File: src/rtl/vram_blitter_if.sv
// Bus bundle for vram_blitter: register window, CPU VRAM path and VRAM port A.
// The slave side is the blitter; the master side is the CPU/VRAM environment.
interface vram_blitter_if #(
    parameter int AW = 13,
    parameter int DW = 8
);
    logic          cs;
    logic          rw;
    logic [2:0]    AD;
    logic [DW-1:0] DI;
    logic [DW-1:0] DO;
    logic          irq;
    logic          busy;
    logic          cpu_req;
    logic          cpu_we;
    logic [AW-1:0] cpu_addr;
    logic [DW-1:0] cpu_wdata;
    logic          cpu_ack;
    logic [DW-1:0] cpu_rdata;
    logic [AW-1:0] mem_addr;
    logic [DW-1:0] mem_wdata;
    logic          mem_we;
    logic [DW-1:0] mem_rdata;

    modport slave (
        input  cs, rw, AD, DI,
        input  cpu_req, cpu_we, cpu_addr, cpu_wdata,
        input  mem_rdata,
        output DO, irq, busy,
        output cpu_ack, cpu_rdata,
        output mem_addr, mem_wdata, mem_we
    );

    modport master (
        output cs, rw, AD, DI,
        output cpu_req, cpu_we, cpu_addr, cpu_wdata,
        output mem_rdata,
        input  DO, irq, busy,
        input  cpu_ack, cpu_rdata,
        input  mem_addr, mem_wdata, mem_we
    );
endinterface

File: src/rtl/vram_blitter.sv
// VRAM block fill/copy engine sharing port A with the CPU (CPU has priority).
// Register window at AD[2:0]; level irq on completion when enabled.
module vram_blitter #(
    parameter int AW = 13,
    parameter int DW = 8,
    parameter int CW = 14
) (
    input  logic          clk,
    input  logic          rst,
    vram_blitter_if.slave bus
);
    typedef enum logic [1:0] {IDLE, RD, RDW, WR} state_e;

    state_e        state_q, state_d;
    logic [AW-1:0] src_q, src_d;
    logic [AW-1:0] dst_q, dst_d;
    logic [CW-1:0] cnt_q, cnt_d;
    logic [DW-1:0] fill_q, fill_d;
    logic [DW-1:0] data_q, data_d;
    logic          mode_q, mode_d;
    logic          dir_q, dir_d;
    logic          ien_q, ien_d;
    logic          done_q, done_d;

    logic          busy;
    logic          reg_we;
    logic          ctrl_wr;
    logic          ctrl_rd;
    logic          abort;
    logic          stall;
    logic          eng_we;
    logic [AW-1:0] src_nx;
    logic [AW-1:0] dst_nx;

    assign busy    = (state_q != IDLE);
    assign reg_we  = bus.cs & ~bus.rw;
    assign ctrl_wr = reg_we & (bus.AD == 3'd7);
    assign ctrl_rd = bus.cs & bus.rw & (bus.AD == 3'd7);
    assign abort   = ctrl_wr & bus.DI[7];
    assign stall   = bus.cpu_req;
    assign src_nx  = dir_q ? src_q - AW'(1) : src_q + AW'(1);
    assign dst_nx  = dir_q ? dst_q - AW'(1) : dst_q + AW'(1);

    always_comb begin
        state_d = state_q;
        src_d   = src_q;
        dst_d   = dst_q;
        cnt_d   = cnt_q;
        fill_d  = fill_q;
        data_d  = data_q;
        mode_d  = mode_q;
        dir_d   = dir_q;
        ien_d   = ien_q;
        done_d  = done_q;

        if (ctrl_rd) done_d = 1'b0;

        if (reg_we && !busy) begin
            unique case (bus.AD)
                3'd0: src_d  = {bus.DI[AW-9:0], src_q[7:0]};
                3'd1: src_d  = {src_q[AW-1:8], bus.DI};
                3'd2: dst_d  = {bus.DI[AW-9:0], dst_q[7:0]};
                3'd3: dst_d  = {dst_q[AW-1:8], bus.DI};
                3'd4: cnt_d  = {bus.DI[CW-9:0], cnt_q[7:0]};
                3'd5: cnt_d  = {cnt_q[CW-1:8], bus.DI};
                3'd6: fill_d = bus.DI;
                3'd7: begin
                    mode_d = bus.DI[1];
                    dir_d  = bus.DI[2];
                    ien_d  = bus.DI[6];
                end
            endcase
        end else if (ctrl_wr) begin
            ien_d = bus.DI[6];
        end

        // Abort beats both START and any pending step this cycle.
        if (abort) begin
            state_d = IDLE;
            done_d  = 1'b1;
        end else begin
            unique case (state_q)
                IDLE: if (ctrl_wr && bus.DI[0]) begin
                    if (cnt_q == '0) done_d  = 1'b1;
                    else             state_d = bus.DI[1] ? RD : WR;
                end
                RD: if (!stall) state_d = RDW;
                RDW: begin
                    data_d  = bus.mem_rdata;
                    state_d = WR;
                end
                WR: if (!stall) begin
                    cnt_d = cnt_q - CW'(1);
                    dst_d = dst_nx;
                    if (mode_q) src_d = src_nx;
                    if (cnt_q == CW'(1)) begin
                        state_d = IDLE;
                        done_d  = 1'b1;
                    end else begin
                        state_d = mode_q ? RD : WR;
                    end
                end
            endcase
        end
    end

    always_ff @(posedge clk or negedge rst) begin
        if (!rst) begin
            state_q <= IDLE;
            src_q   <= '0;
            dst_q   <= '0;
            cnt_q   <= '0;
            fill_q  <= '0;
            data_q  <= '0;
            mode_q  <= 1'b0;
            dir_q   <= 1'b0;
            ien_q   <= 1'b0;
            done_q  <= 1'b0;
        end else begin
            state_q <= state_d;
            src_q   <= src_d;
            dst_q   <= dst_d;
            cnt_q   <= cnt_d;
            fill_q  <= fill_d;
            data_q  <= data_d;
            mode_q  <= mode_d;
            dir_q   <= dir_d;
            ien_q   <= ien_d;
            done_q  <= done_d;
        end
    end

    // An abort landing on a WR cycle must not commit that byte.
    assign eng_we = (state_q == WR) & ~abort;

    always_comb begin
        bus.mem_addr  = (state_q == RD) ? src_q : dst_q;
        bus.mem_wdata = mode_q ? data_q : fill_q;
        bus.mem_we    = eng_we;
        if (bus.cpu_req) begin
            bus.mem_addr  = bus.cpu_addr;
            bus.mem_wdata = bus.cpu_wdata;
            bus.mem_we    = bus.cpu_we;
        end
    end

    always_comb begin
        bus.DO = '0;
        unique case (bus.AD)
            3'd0: bus.DO = DW'(src_q >> 8);
            3'd1: bus.DO = src_q[7:0];
            3'd2: bus.DO = DW'(dst_q >> 8);
            3'd3: bus.DO = dst_q[7:0];
            3'd4: bus.DO = DW'(cnt_q >> 8);
            3'd5: bus.DO = cnt_q[7:0];
            3'd6: bus.DO = fill_q;
            3'd7: bus.DO = {done_q, ien_q, 3'b000, dir_q, mode_q, busy};
        endcase
    end

    assign bus.irq       = done_q & ien_q;
    assign bus.busy      = busy;
    assign bus.cpu_ack   = bus.cpu_req;
    assign bus.cpu_rdata = bus.mem_rdata;
endmodule

File: src/flat_wrapper.sv
// flat-port wrapper written by rule: the top's interface ports become plain ports
module vram_blitter_flat 
#(
    parameter int AW = 13,
    parameter int DW = 8,
    parameter int CW = 14
)
  (clk, rst, bus_cs, bus_rw, bus_AD, bus_DI, bus_cpu_req, bus_cpu_we, bus_cpu_addr, bus_cpu_wdata, bus_mem_rdata, bus_DO, bus_irq, bus_busy, bus_cpu_ack, bus_cpu_rdata, bus_mem_addr, bus_mem_wdata, bus_mem_we);
  vram_blitter_if #(.AW(AW), .DW(DW)) bus_i ();
  input  logic clk;
  input  logic rst;
  input wire logic [$bits(bus_i.cs)-1:0] bus_cs;
  input wire logic [$bits(bus_i.rw)-1:0] bus_rw;
  input wire logic [$bits(bus_i.AD)-1:0] bus_AD;
  input wire logic [$bits(bus_i.DI)-1:0] bus_DI;
  input wire logic [$bits(bus_i.cpu_req)-1:0] bus_cpu_req;
  input wire logic [$bits(bus_i.cpu_we)-1:0] bus_cpu_we;
  input wire logic [$bits(bus_i.cpu_addr)-1:0] bus_cpu_addr;
  input wire logic [$bits(bus_i.cpu_wdata)-1:0] bus_cpu_wdata;
  input wire logic [$bits(bus_i.mem_rdata)-1:0] bus_mem_rdata;
  output wire logic [$bits(bus_i.DO)-1:0] bus_DO;
  output wire logic [$bits(bus_i.irq)-1:0] bus_irq;
  output wire logic [$bits(bus_i.busy)-1:0] bus_busy;
  output wire logic [$bits(bus_i.cpu_ack)-1:0] bus_cpu_ack;
  output wire logic [$bits(bus_i.cpu_rdata)-1:0] bus_cpu_rdata;
  output wire logic [$bits(bus_i.mem_addr)-1:0] bus_mem_addr;
  output wire logic [$bits(bus_i.mem_wdata)-1:0] bus_mem_wdata;
  output wire logic [$bits(bus_i.mem_we)-1:0] bus_mem_we;
  assign bus_i.cs = bus_cs;
  assign bus_i.rw = bus_rw;
  assign bus_i.AD = bus_AD;
  assign bus_i.DI = bus_DI;
  assign bus_i.cpu_req = bus_cpu_req;
  assign bus_i.cpu_we = bus_cpu_we;
  assign bus_i.cpu_addr = bus_cpu_addr;
  assign bus_i.cpu_wdata = bus_cpu_wdata;
  assign bus_i.mem_rdata = bus_mem_rdata;
  assign bus_DO = bus_i.DO;
  assign bus_irq = bus_i.irq;
  assign bus_busy = bus_i.busy;
  assign bus_cpu_ack = bus_i.cpu_ack;
  assign bus_cpu_rdata = bus_i.cpu_rdata;
  assign bus_mem_addr = bus_i.mem_addr;
  assign bus_mem_wdata = bus_i.mem_wdata;
  assign bus_mem_we = bus_i.mem_we;
  vram_blitter #(.AW(AW), .DW(DW), .CW(CW)) u_core (.clk(clk), .rst(rst), .bus(bus_i));
endmodule
File: config.mk
export PLATFORM = ihp-sg13g2
export DESIGN_NAME = vram_blitter_flat
export DESIGN_NICKNAME = d
export VERILOG_FILES = /design/src/rtl/vram_blitter_if.sv /design/src/rtl/vram_blitter.sv /design/src/flat_wrapper.sv
export SDC_FILE = /design/constraint.sdc
export NUM_CORES = 1
export LEC_CHECK = 0
export BUFFER_PORTS_ARGS = -buffer_cell sg13g2_buf_4
export CORE_MARGIN = 24
export CORE_UTILIZATION = 60
export DETAILED_ROUTE_END_ITERATION = 6
export PLACE_DENSITY = 0.89
export SLEW_MARGIN = 20
export SYNTH_ARGS = -nofsm -noshare
export SYNTH_HDL_FRONTEND = slang
export SYNTH_SLANG_ARGS = --single-unit
export TNS_END_PERCENT = 1
File: constraint.sdc
create_clock -name clk -period 1.8 [get_ports clk]
set_input_delay 0.09 -clock clk [delete_from_list [all_inputs] [get_ports clk]]
set_output_delay 0.09 -clock clk [all_outputs]
set_load 0.005 [all_outputs]
======== Yosys cells after proc, flatten, opt, wreduce, memory -nomap -nowiden ========
Index checks and enable logic that the tools add are counted.
W data, S select, Z words.
operators by class
  add/subtract/negate cells ............... 5
  eq/ne operators ......................... 16
  multiplexer cells ....................... 43
  bitwise operators ....................... 9
  reductions and logical operators ........ 13
operator list
  kind                     number
  $mux W13                 13
  $pmux W8 S8              1
  $mux W14                 4
  $pmux W13 S2             2
  $pmux W14 S2             1
  $add A13 B1 Y13 const B  2
  $sub A13 B1 Y13 const B  2
  $mux W2                  8
  $mux W8                  2
  $eq A14 B1 Y1 const B    1
  $logic_not A14 Y1        1
  $sub A14 B1 Y14 const B  1
  $eq A3 B3 Y1 const B     4
  $mux W1                  10
  $ne A3 B2 Y1 const B     3
  $pmux W2 S4              1
  $reduce_and A2 Y1        4
  $and A1 B1 Y1            7
  $eq A3 B2 Y1 const B     2
  $eq A2 B2 Y1 const B     2
  $reduce_and A4 Y1        1
  $reduce_bool A2 Y1       2
  $eq A3 B1 Y1 const B     1
  $logic_not A3 Y1         1
  other kinds (8)          10
word-level totals
  flip-flop bits (word level) ............. 62
  output and inout bits ................... 41
  logic and storage cells ................. 96

======== Logic depth before layout (Yosys ltp) ========
Gate-level depths: netlist (run 1).
  depth in word-level cells ............... 8
  depth in mapped cells ................... 8
  depth with buffers taken out ............ 5

======== Worst setup path after synthesis (run 1) ========
OpenSTA, ideal clock, no wires.
  kind .................................... flip-flop to flip-flop
  start point ............................. register u_core.state_q[1]
  end point ............................... register u_core.dst_q[8]
  library setup time ...................... 0.139 ns
  arrival time ............................ 1.032 ns
  required time ........................... 1.661 ns
  path slack .............................. 0.630 ns
  cell stages (with the launch flop) ...... 8
  buffers on the path ..................... 3
  clock period less this slack ............ 1.170 ns
  path through ............................ dfrbpq_1 buf_16 nand3b_1 a21oi_1 buf_2 buf_2 mux2_1 a221oi_1
between the ends
  cells in the longest elaborated chain, start to end .. 7
  elaborated cells on any way between the ends .. 8
ends and longest elaborated chain
  what                       line                 source
  start, declared            vram_blitter.sv:14   state_e state_q, state_d;
  start signal, assigned     vram_blitter.sv:120  state_q <= state_d;
  $reduce_bool A2 Y1         vram_blitter.sv:35   assign busy = (state_q != IDLE);
  $logic_not A1 Y1           vram_blitter.sv:58   if (reg_we && !busy) begin
  $logic_and A1 B1 Y1        vram_blitter.sv:58
  $mux W13                   vram_blitter.sv:58
  $mux W13                   vram_blitter.sv:92   WR: if (!stall) begin
  $mux W13                   vram_blitter.sv:82   unique case (state_q)
  $mux W13 *                 vram_blitter.sv:78   if (abort) begin
  named net u_core.dst_d[8]  vram_blitter.sv:16   logic [AW-1:0] dst_q, dst_d;
  end signal, assigned       vram_blitter.sv:122  dst_q <= dst_d;
  end, declared              vram_blitter.sv:16
The timed path passes the listed nets; every way through them passes the cells marked *.
A chain may end at the register's enable or synchronous reset.

======== Worst setup path in the final report (run 1) ========
  start point ............................. register u_core.state_q[0]
  end point ............................... register u_core.src_q[1]
between the ends
  cells in the longest elaborated chain, start to end .. 8
  elaborated cells on any way between the ends .. 9
ends and longest elaborated chain
  what                  line                 source
  $reduce_bool A2 Y1    vram_blitter.sv:35
  $logic_not A1 Y1      vram_blitter.sv:58
  $logic_and A1 B1 Y1   vram_blitter.sv:58
  $mux W13              vram_blitter.sv:58
  $mux W13              vram_blitter.sv:95   if (mode_q) src_d = src_nx;
  $mux W13              vram_blitter.sv:92
  $mux W13              vram_blitter.sv:82
  $mux W13 *            vram_blitter.sv:78
  end signal, assigned  vram_blitter.sv:121  src_q <= src_d;
  end, declared         vram_blitter.sv:15   logic [AW-1:0] src_q, src_d;
Every way passes the cells marked *; elsewhere a longest branch is shown, timed or not.

==> results of run 1 <==
[synthesized netlist by cell type]
cell type	count	area share
xor2_1	3	0.0049
o21ai_1	74	0.075
mux2_1	22	0.045
buf_2	18	0.018
nand3b_1	3	0.0043
a22oi_1	11	0.013
buf_4	4	0.0065
nor4_2	8	0.019
nand2_1	65	0.053
xnor2_1	2	0.0032
nand3_1	21	0.021
a21oi_1	51	0.052
or3_1	3	0.0043
nor2b_2	2	0.0028
a21o_1	3	0.0043
buf_8	4	0.011
dfrbpq_1	62	0.34
and4_1	6	0.0097
and3_1	18	0.026
nand2_2	1	0.0012
nor2_2	2	0.0024
nor3_1	16	0.016
nor4_1	11	0.013
nor2_1	45	0.037
buf_16	1	0.0051
mux4_1	7	0.030
inv_1	40	0.024
a221oi_1	24	0.039
nand4_1	19	0.023
or4_1	2	0.0032
buf_1	48	0.039
nor2b_1	14	0.014
and2_1	20	0.020
nand2b_1	10	0.010
nor3_2	2	0.0037
or2_1	5	0.0051
[per-layer routing]
layer,share of wire,up-vias,GRT usage
Metal5,0.0038,-,0
Metal4,0.11,11,0.0158
Metal3,0.44,384,0.173
Metal2,0.45,2476,0.272
Metal1,-,2531,-
[registers in the layout (all words and copies together), names as in the netlist, 2 cells and up]
signal,flops
u_core.data_q,8
u_core.fill_q,8
u_core.dst_q,13
u_core.cnt_q,14
u_core.state_q,2
u_core.src_q,13
[cell families (layout without fill, tap and decap cells)]
kind of cell | after synthesis | count (layout) | synth area share
multiplexers | 29 | 29 | 0.0745
flip-flops | 62 | 62 | 0.340
XOR/XNOR | 5 | 5 | 0.00812
buffers and inverters | 115 | 212 | 0.104
AND/OR/NAND/NOR | 273 | 273 | 0.290
AO/OA/AOI/OAI | 163 | 163 | 0.184
[through the flow]
stage / setup slack, ns / cells / power (mW) / area [µm²] / hold slack, ns
final: 0.232 / 744 / 6.48 / 10500 / 0.0341
after detailed placement: 0.280 / 709 / 5.32 / 9840 / 0.293
after CTS: 0.107 / 744 / 6.43 / 10500 / 0.0158
after global placement: 0.350 / 709 / 5.21 / 9840 / 0.282
after floorplan: 0.630 / 647 / 4.55 / 8930 / 0.173
after global routing: 0.0966 / 744 / 6.83 / 10500 / 0.0320
[tightest hold or removal path, delay by kind of cell]
family | cells | cell delay [ns]
and+or+nand+nor | 2 | 0.12
buffers and inverters | 1 | 0.07
AOI/OAI and AO/OA | 1 | 0.05
[cells in the final DEF, fill, tap and decap left out, drive strengths merged]
master	instances
buf	154
o21ai	74
nand2	66
dfrbpq	62
a21oi	51
nor2	47
inv	42
a221oi	24
mux2	22
nand3	21
and2	20
nand4	19
nor4	19
and3	18
nor3	18
dlygate4sd3	16
nor2b	16
a22oi	11
nand2b	10
mux4	7
and4	6
or2	5
or3	3
nand3b	3
a21o	3
xor2	3
or4	2
xnor2	2
[area by class of cell]
type	instances	area, µm²
fillers	641	3770
clock buffers	17	392
inverters	40	218
flip-flops and latches	62	3040
clock inverters	2	10.9
repair buffers	153	1880
multi-input cells	470	4970
[timing repair]
| item | in CTS | in global routing |
|---|---|---|
| resized for setup | 0 | 1 |
| setup endpoints to repair | 0 | 4 |
| hold buffers | 16 | 0 |
| hold endpoints to repair | 25 | 0 |
[where the power goes]
part | total [mW] | switching (mW) | internal, mW
registers | 2.99 | 0.491 | 2.50
clock network | 1.07 | 0.395 | 0.672
logic | 2.42 | 1.31 | 1.11
[worst paths after layout]
path / end / cells past startpoint / slack (ns)
worst max-delay path: u_core.src_q[1]$_DFF_PN0_ / 6 / 0.23
worst min register to register: u_core.fill_q[5]$_DFFE_PN0P_ / 2 / 0.32
max in group asynchronous: u_core.dst_q[5]$_DFF_PN0_ / 4 / 0.87
min in group asynchronous: u_core.data_q[6]$_DFFE_PN0P_ / 2 / 0.33
worst max register to register: u_core.src_q[1]$_DFF_PN0_ / 6 / 0.23
worst min-delay path: u_core.state_q[0]$_DFFE_PN0P_ / 4 / 0.03
==> impl_metrics.env, run 1 <==
export IMPL_crit_chain="nand3b_1, a21o_1, nor2_1, buf_1, and3_1, a221oi_1"
export IMPL_power_density_nw_per_um2=616
export IMPL_finalCritPeriodShare=0.871
export IMPL_grt_pass1_wl_um=36600
export IMPL_status="finished, violations left"
export IMPL_numPortBuffers=86
export IMPL_violations="max-fanout violations"
export IMPL_initial_core_util=0.625
export IMPL_via_per_inst=7.26
export IMPL_start_kind="flip-flop"
export IMPL_crit_fanout=7
export IMPL_cts_tree="built"
export IMPL_num_io_pins=87
export IMPL_min_path_type="input port to flip-flop"
export IMPL_path_clk_slew_ns=0.03
export IMPL_max_stage_delay_ns=0.32
export IMPL_reg2reg_from="u_core.state_q[0]$_DFFE_PN0P_"
export IMPL_synth_distinct_cells=36
export IMPL_syn_cell_area_um2=8930
export IMPL_die_width_um=170
export IMPL_wl_metal2_um=10700
export IMPL_cp_slowest_cell="nor2_1"
export IMPL_wl_per_cell_um=32.1
export IMPL_rsz0062_at_grt="no"
export IMPL_nWellTaps=0
export IMPL_max_freq_mhz=638
export IMPL_hold_viol_final=0
export IMPL_final_util=0.736
export IMPL_yosysWarnings=1
export IMPL_drt_total_wl_um=23900
export IMPL_drive_gt1_frac=0.161
export IMPL_drc_errors=0
export IMPL_synthToLayoutAreaGrowth_pct=17.7
export IMPL_drtPass1Iterations=5
export IMPL_synth_cells=647
export IMPL_slew_viol_final=0
export IMPL_crit_start="u_core.state_q[0]$_DFFE_PN0P_"
export IMPL_min_period_ns=1.57
export IMPL_drv_cap=0
export IMPL_drtIter0Drc=685
export IMPL_metal3WireLength_um=10600
export IMPL_insertedDiodeCount=0
export IMPL_hpwl_um=18800
export IMPL_irDropWorstVdd_mv=11.3
export IMPL_insertion_delay_ns=0.34
export IMPL_wl_metal4_um=2520
export IMPL_synth_ff_latch_count=62
export IMPL_fin_skew_ns=0.00538
export IMPL_die_y_um=170
export IMPL_cts_buffers=17
export IMPL_cts_root_buf="buf_4"
export IMPL_place_congestion=0.616
export IMPL_dieArea_um2=28900
export IMPL_ys_seq_area_frac=0.340
export IMPL_slew_headroom=0.794
export IMPL_cp_buffers_inverters=1
export IMPL_finalSetupViolations=0
export IMPL_grt_max_degree=17
export IMPL_crit_path_end_kind="flip-flop"
export IMPL_syn_nets=693
export IMPL_path_delay_family="simple AND/OR/NAND/NOR gates"
export IMPL_grt_overflow_total=0
export IMPL_critical_path_class="flip-flop to flip-flop"
export IMPL_postSynthAreaPerCell_um2=13.8
export IMPL_grt_pass1_vias=5194
export IMPL_crit_arrival_ns=1.76
export IMPL_worstMarginPinSlew_ns=0.516
export IMPL_track_usage=0.112
export IMPL_postCtsSetupBuffers=0
export IMPL_static_leakage_power_nw=315
export IMPL_setup_tns_ns=0
export IMPL_required_ns=2.00
export IMPL_num_rows=31
export IMPL_core_area_um2=14300
export IMPL_antenna_found_initial=0
export IMPL_nets=790
export IMPL_clock_sinks=62
export IMPL_ant_nets=0
export IMPL_vias=5402
export IMPL_fanout_violations=1
export IMPL_h_tree_depth=4
export IMPL_min_delay_start="bus_cpu_req"
export IMPL_cts_max_path_buffers=2
Power figures use the tool's default switching activity.
==> run 2: changes to the inputs <==
--- a/config.mk
+++ b/config.mk
@@ -9,7 +9,7 @@
 export CORE_MARGIN = 24
 export CORE_UTILIZATION = 60
 export DETAILED_ROUTE_END_ITERATION = 6
-export PLACE_DENSITY = 0.89
+export PLACE_DENSITY = 0.84
 export SLEW_MARGIN = 20
 export SYNTH_ARGS = -nofsm -noshare
 export SYNTH_HDL_FRONTEND = slang
==> impl_metrics.env, run 2 (synthesized netlist as in run 1, its figures left out) <==
export IMPL_grt_pass1_wl_um=37700
export IMPL_slew_viol_final=0
export IMPL_num_rows=31
export IMPL_drv_cap=0
export IMPL_critPathMostFrequentCell="buf_1"
export IMPL_grt_max_degree=17
export IMPL_h_tree_depth=4
export IMPL_cts_root_buf="buf_4"
export IMPL_drc_errors=0
export IMPL_wl_per_cell_um=32.8
export IMPL_largest_reg_flops=14
export IMPL_highest_layer="Metal5"
export IMPL_cp_buffers_inverters=4
export IMPL_setup_tns_ns=0
export IMPL_cts_max_path_buffers=2
export IMPL_core_area_um2=14300
export IMPL_min_path_type="input port to flip-flop"
export IMPL_grt_overflow_total=0
export IMPL_hpwl_um=19100
export IMPL_fanout_violations=1
export IMPL_metal3WireLength_um=10700
export IMPL_finalCritPeriodShare=0.919
export IMPL_crit_chain="nand3b_1, a21oi_2, buf_2, buf_1, buf_1, a21o_1, buf_4"
export IMPL_fillers=647
export IMPL_cts_tree="built"
export IMPL_nets=798
export IMPL_cts_buffers=17
export IMPL_drt_total_wl_um=24700
export IMPL_final_cell_mix="buf_4, o21ai_1, nand2_1"
export IMPL_postCtsSetupBuffers=0
export IMPL_ant_nets=0
export IMPL_crit_fanout=8
export IMPL_required_ns=1.71
export IMPL_antenna_found_initial=0
export IMPL_drive_gt1_frac=0.161
export IMPL_fin_skew_ns=0.00903
export IMPL_mostFrequentLayoutCell="buf_4"
export IMPL_static_leakage_power_nw=310
export IMPL_drtPass1Iterations=4
export IMPL_crit_path_end_kind="output port"
export IMPL_insertion_delay_ns=0.34
export IMPL_synthToLayoutAreaGrowth_pct=18.5
export IMPL_largestRegisters="u_core.cnt_q: 14 flops, u_core.dst_q: 13 flops, u_core.src_q: 13 flops"
export IMPL_final_util=0.741
export IMPL_irDropWorstVdd_mv=10.2
export IMPL_max_stage_delay_ns=0.24
export IMPL_wl_metal2_um=11000
export IMPL_nWellTaps=0
export IMPL_slew_headroom=0.767
export IMPL_via_per_inst=7.41
export IMPL_path_clk_slew_ns=0.03
export IMPL_track_usage=0.116
export IMPL_power_density_nw_per_um2=615
export IMPL_place_congestion=0.595
export IMPL_status="finished, violations left"
export IMPL_num_io_pins=87
export IMPL_drtIter0Drc=626
export IMPL_numPortBuffers=86
export IMPL_finalSetupViolations=0
export IMPL_insertedDiodeCount=0
export IMPL_rsz0062_at_grt="no"
export IMPL_hold_viol_final=0
export IMPL_die_width_um=170
export IMPL_holdWs_ns=0.0586
export IMPL_cp_slowest_cell="dfrbpq_1"
export IMPL_clock_sinks=62
export IMPL_die_y_um=170
export IMPL_dieArea_um2=28900
export IMPL_worstMarginPinSlew_ns=0.585
export IMPL_wl_metal4_um=2770
export IMPL_max_freq_mhz=605
export IMPL_regMostFlops="u_core.cnt_q"
export IMPL_grt_pass1_vias=5267
export IMPL_vias=5569
export IMPL_violations="max-fanout violations"
export IMPL_path_delay_family="buffers and inverters"
export IMPL_crit_arrival_ns=1.56
export IMPL_min_period_ns=1.65
export IMPL_start_kind="flip-flop"
export IMPL_critical_path_class="flip-flop to output port"
export IMPL_initial_core_util=0.625
[run 2: cell types whose count changed in the layout (fill, tap and decap cells not counted), sizes merged]
cell         delta
buf             +7
dlygate4sd3     +1
[run 2: final cells by class]
type / instances / area, µm² / area share
clock buffer: 17 / 392 / 0.0370
inverter: 40 / 218 / 0.0206
timing repair buffer: 161 / 1950 / 0.184
clock inverter: 2 / 10.9 / 0.00103
multi-input combinational: 470 / 4980 / 0.470
sequential: 62 / 3040 / 0.287
[run 2: final timing paths]
path	start	end	slack, ns	depth (start not counted)
max in group asynchronous	rst	u_core.src_q[9]$_DFF_PN0_	0.92	4
max reg2reg	u_core.state_q[0]$_DFFE_PN0P_	u_core.src_q[5]$_DFF_PN0_	0.20	5
min	bus_rw	u_core.done_q$_DFF_PN0_	0.06	4
max	u_core.state_q[0]$_DFFE_PN0P_	bus_mem_we	0.15	7
min in group asynchronous	rst	u_core.data_q[1]$_DFFE_PN0P_	0.31	2
min reg2reg	u_core.data_q[6]$_DFFE_PN0P_	u_core.data_q[6]$_DFFE_PN0P_	0.32	1
[run 2: metrics by stage]
step | setup slack (ns) | instances | power, mW | cell area [µm²]
floorplan | 0.630 | 647 | 4.55 | 8930
global placement | 0.422 | 716 | 5.21 | 9900
detailed placement | 0.316 | 716 | 5.33 | 9900
CTS | 0.0872 | 751 | 6.45 | 10600
global route | 0.0309 | 752 | 6.86 | 10600
finish | 0.147 | 752 | 6.51 | 10600
[run 2: tightest hold or removal path, cell delays in order]
cell	delay, ns
buf_4	0.08
a21oi_1	0.08
a21oi_1	0.04
o21ai_1	0.05
[run 2: timing repair]
item | 4_1_cts | 5_1_grt
hold buffers | 16 | 1
setup endpoints to repair | 0 | 5
hold endpoints to repair | 25 | 1
gates resized for setup | 0 | 2
[run 2: power breakdown]
part           total, mW  internal [mW]  switching [mW]
registers           2.99           2.50           0.491
logic               2.44           1.12            1.32
clock network       1.08          0.673           0.407
total               6.51           4.29            2.22
[run 2: layer usage]
metal / track usage / up-vias
Metal5: 0.00160 / -
Metal1: - / 2552
Metal2: 0.286 / 2556
Metal4: 0.0151 / 24
Metal3: 0.173 / 437
==> run 3: changes to the inputs <==
--- a/config.mk
+++ b/config.mk
@@ -5,10 +5,11 @@
 export SDC_FILE = /design/constraint.sdc
 export NUM_CORES = 1
 export LEC_CHECK = 0
-export BUFFER_PORTS_ARGS = -buffer_cell sg13g2_buf_4
+export BUFFER_PORTS_ARGS = -buffer_cell sg13g2_buf_2
 export CORE_MARGIN = 24
 export CORE_UTILIZATION = 60
 export DETAILED_ROUTE_END_ITERATION = 6
+export GPL_TIMING_DRIVEN = 0
 export PLACE_DENSITY = 0.84
 export SLEW_MARGIN = 20
 export SYNTH_ARGS = -nofsm -noshare
==> impl_metrics.env, run 3 (synthesized netlist as in run 1, its figures left out) <==
export IMPL_wl_per_cell_um=32.2
export IMPL_finalPower_mw=6.72
export IMPL_min_path_type="input port to flip-flop"
export IMPL_dp_cells=774
export IMPL_switchingPower_mw=2.32
export IMPL_violations="max-fanout violations"
export IMPL_grt_pass1_vias=5447
export IMPL_h_tree_depth=4
export IMPL_drtIter0Drc=679
export IMPL_critPathMostFrequentCell="buf_2"
export IMPL_hold_depth=2
export IMPL_vias=5759
export IMPL_holdWs_ns=0.0167
export IMPL_grt_pass1_wl_um=38900
export IMPL_rsz0062_at_grt="no"
export IMPL_cts_buffers=17
export IMPL_crit_path_end_kind="flip-flop"
export IMPL_synthToLayoutAreaGrowth_pct=19.2
export IMPL_hpwl_um=20300
export IMPL_ff2ff_path_depth=10
export IMPL_place_congestion=0.609
export IMPL_path_clk_slew_ns=0.04
export IMPL_clock_sinks=62
export IMPL_regMostFlops="u_core.cnt_q"
export IMPL_slew_viol_final=0
export IMPL_grt_max_degree=17
export IMPL_numPortBuffers=84
export IMPL_die_width_um=170
export IMPL_crit_fanout=8
export IMPL_drive_gt1_frac=0.183
export IMPL_final_cell_area_um2=10700
export IMPL_worstSetupPathDepth=10
export IMPL_status="finished, violations left"
export IMPL_dieArea_um2=28900
export IMPL_insertedDiodeCount=0
export IMPL_drt_total_wl_um=26000
export IMPL_worstMarginPinSlew_ns=0.522
export IMPL_setup_tns_ns=0
export IMPL_fanout_violations=1
export IMPL_min_period_ns=1.69
export IMPL_power_frac_comb=0.430
export IMPL_required_ns=1.99
export IMPL_finalSetupViolations=0
export IMPL_placed_area_um2=10000
export IMPL_crit_arrival_ns=1.89
export IMPL_cp_slowest_cell="and4_1"
export IMPL_static_leakage_power_nw=301
export IMPL_antenna_found_initial=0
export IMPL_initial_core_util=0.625
export IMPL_final_cell_mix="buf_2, buf_1, o21ai_1"
export IMPL_fillers=664
export IMPL_via_per_inst=7.14
export IMPL_irDropWorstVdd_mv=9.13
export IMPL_drv_cap=0
export IMPL_track_usage=0.121
export IMPL_core_area_um2=14300
export IMPL_slew_headroom=0.792
export IMPL_finalCritPeriodShare=0.941
export IMPL_largestRegisters="u_core.cnt_q: 14 flops, u_core.dst_q: 13 flops, u_core.src_q: 13 flops"
export IMPL_cts_root_buf="buf_4"
export IMPL_stdcell_count=807
export IMPL_fin_skew_ns=0.00538
export IMPL_dpl_worst_slack_ns=-0.0289
export IMPL_max_freq_mhz=590
export IMPL_seq_power_share=0.406
export IMPL_max_stage_delay_ns=0.24
export IMPL_start_kind="flip-flop"
export IMPL_drtPass1Iterations=7
export IMPL_cellInternalPower_mw=4.40
export IMPL_swShare=0.345
export IMPL_nWellTaps=0
export IMPL_num_rows=31
export IMPL_insertion_delay_ns=0.34
export IMPL_cts_max_path_buffers=2
export IMPL_pwr_share_clk=0.163
export IMPL_hold_viol_final=0
export IMPL_power_density_nw_per_um2=631
export IMPL_drc_errors=0
export IMPL_critical_path_class="flip-flop to flip-flop"
export IMPL_path_delay_family="buffers and inverters"
export IMPL_ant_nets=0
export IMPL_final_util=0.746
export IMPL_die_y_um=170
export IMPL_cts_tree="built"
export IMPL_cp_buffers_inverters=5
export IMPL_num_io_pins=87
export IMPL_mostFrequentLayoutCell="buf_2"
export IMPL_nets=853
export IMPL_grt_overflow_total=0
export IMPL_crit_chain="buf_16, buf_2, nor3_2, and4_1, buf_8, buf_1, or2_1, buf_2, o21ai_1, a221oi_1"
export IMPL_layout_setup_ws_ns=0.106
export IMPL_largest_reg_flops=14
run 3: cell types whose count changed in the layout (fill, tap and decap cells not counted):
cell,previous run,this run
buf_4,87,7
a21oi_1,50,51
a21oi_2,1,0
buf_16,0,1
buf_8,16,20
dlygate4sd3_1,17,13
buf_2,1,104
buf_1,57,88
run 3: layout make-up:
class	count	area, µm²	share of cell area
clock buffer	17	392	0.0368
timing repair buffer	141	1310	0.123
multi-input combinational	470	4970	0.467
buffer	75	715	0.0671
inverter	40	218	0.0204
sequential	62	3040	0.285
clock inverter	2	10.9	0.00102
run 3: timing repair:
item,CTS,global route
setup buffers,0,1
hold buffers,13,0
endpoints found under the setup margin,6,7
endpoints found under the hold margin,17,0
gates resized for setup,5,2
pin swaps,0,1
run 3: worst paths after layout:
path / from / end / slack [ns]
setup reg to reg: u_core.state_q[1]$_DFFE_PN0P_ / u_core.dst_q[4]$_DFF_PN0_ / 0.11
hold / removal: bus_DI[2] / u_core.dir_q$_DFFE_PN0P_ / 0.02
hold reg to reg: u_core.data_q[3]$_DFFE_PN0P_ / u_core.data_q[3]$_DFFE_PN0P_ / 0.32
min in group asynchronous: rst / u_core.cnt_q[6]$_DFF_PN0_ / 0.25
setup / recovery: u_core.state_q[1]$_DFFE_PN0P_ / u_core.dst_q[4]$_DFF_PN0_ / 0.11
max in group asynchronous: rst / u_core.fill_q[0]$_DFFE_PN0P_ / 1.06
run 3: layer usage:
metal   part of all wire  vias up  wire [µm]  GRT usage
Metal1                 -     2655          -          -
Metal2              0.44     2643      11400      0.286
Metal3              0.45      439      11700      0.196
Metal4              0.10       22       2720     0.0104
Metal5            0.0085        -        221    0.00160
run 3: power by group through the flow:
stage / clock network [mW] / registers [mW] / logic [mW]
finish: 1.10 / 2.73 / 2.89
global route: 1.17 / 2.76 / 3.13
CTS: 1.10 / 2.73 / 2.80
detailed placement: 0 / 2.75 / 2.75
global placement: 0 / 2.73 / 2.57
floorplan: 0 / 2.65 / 1.90
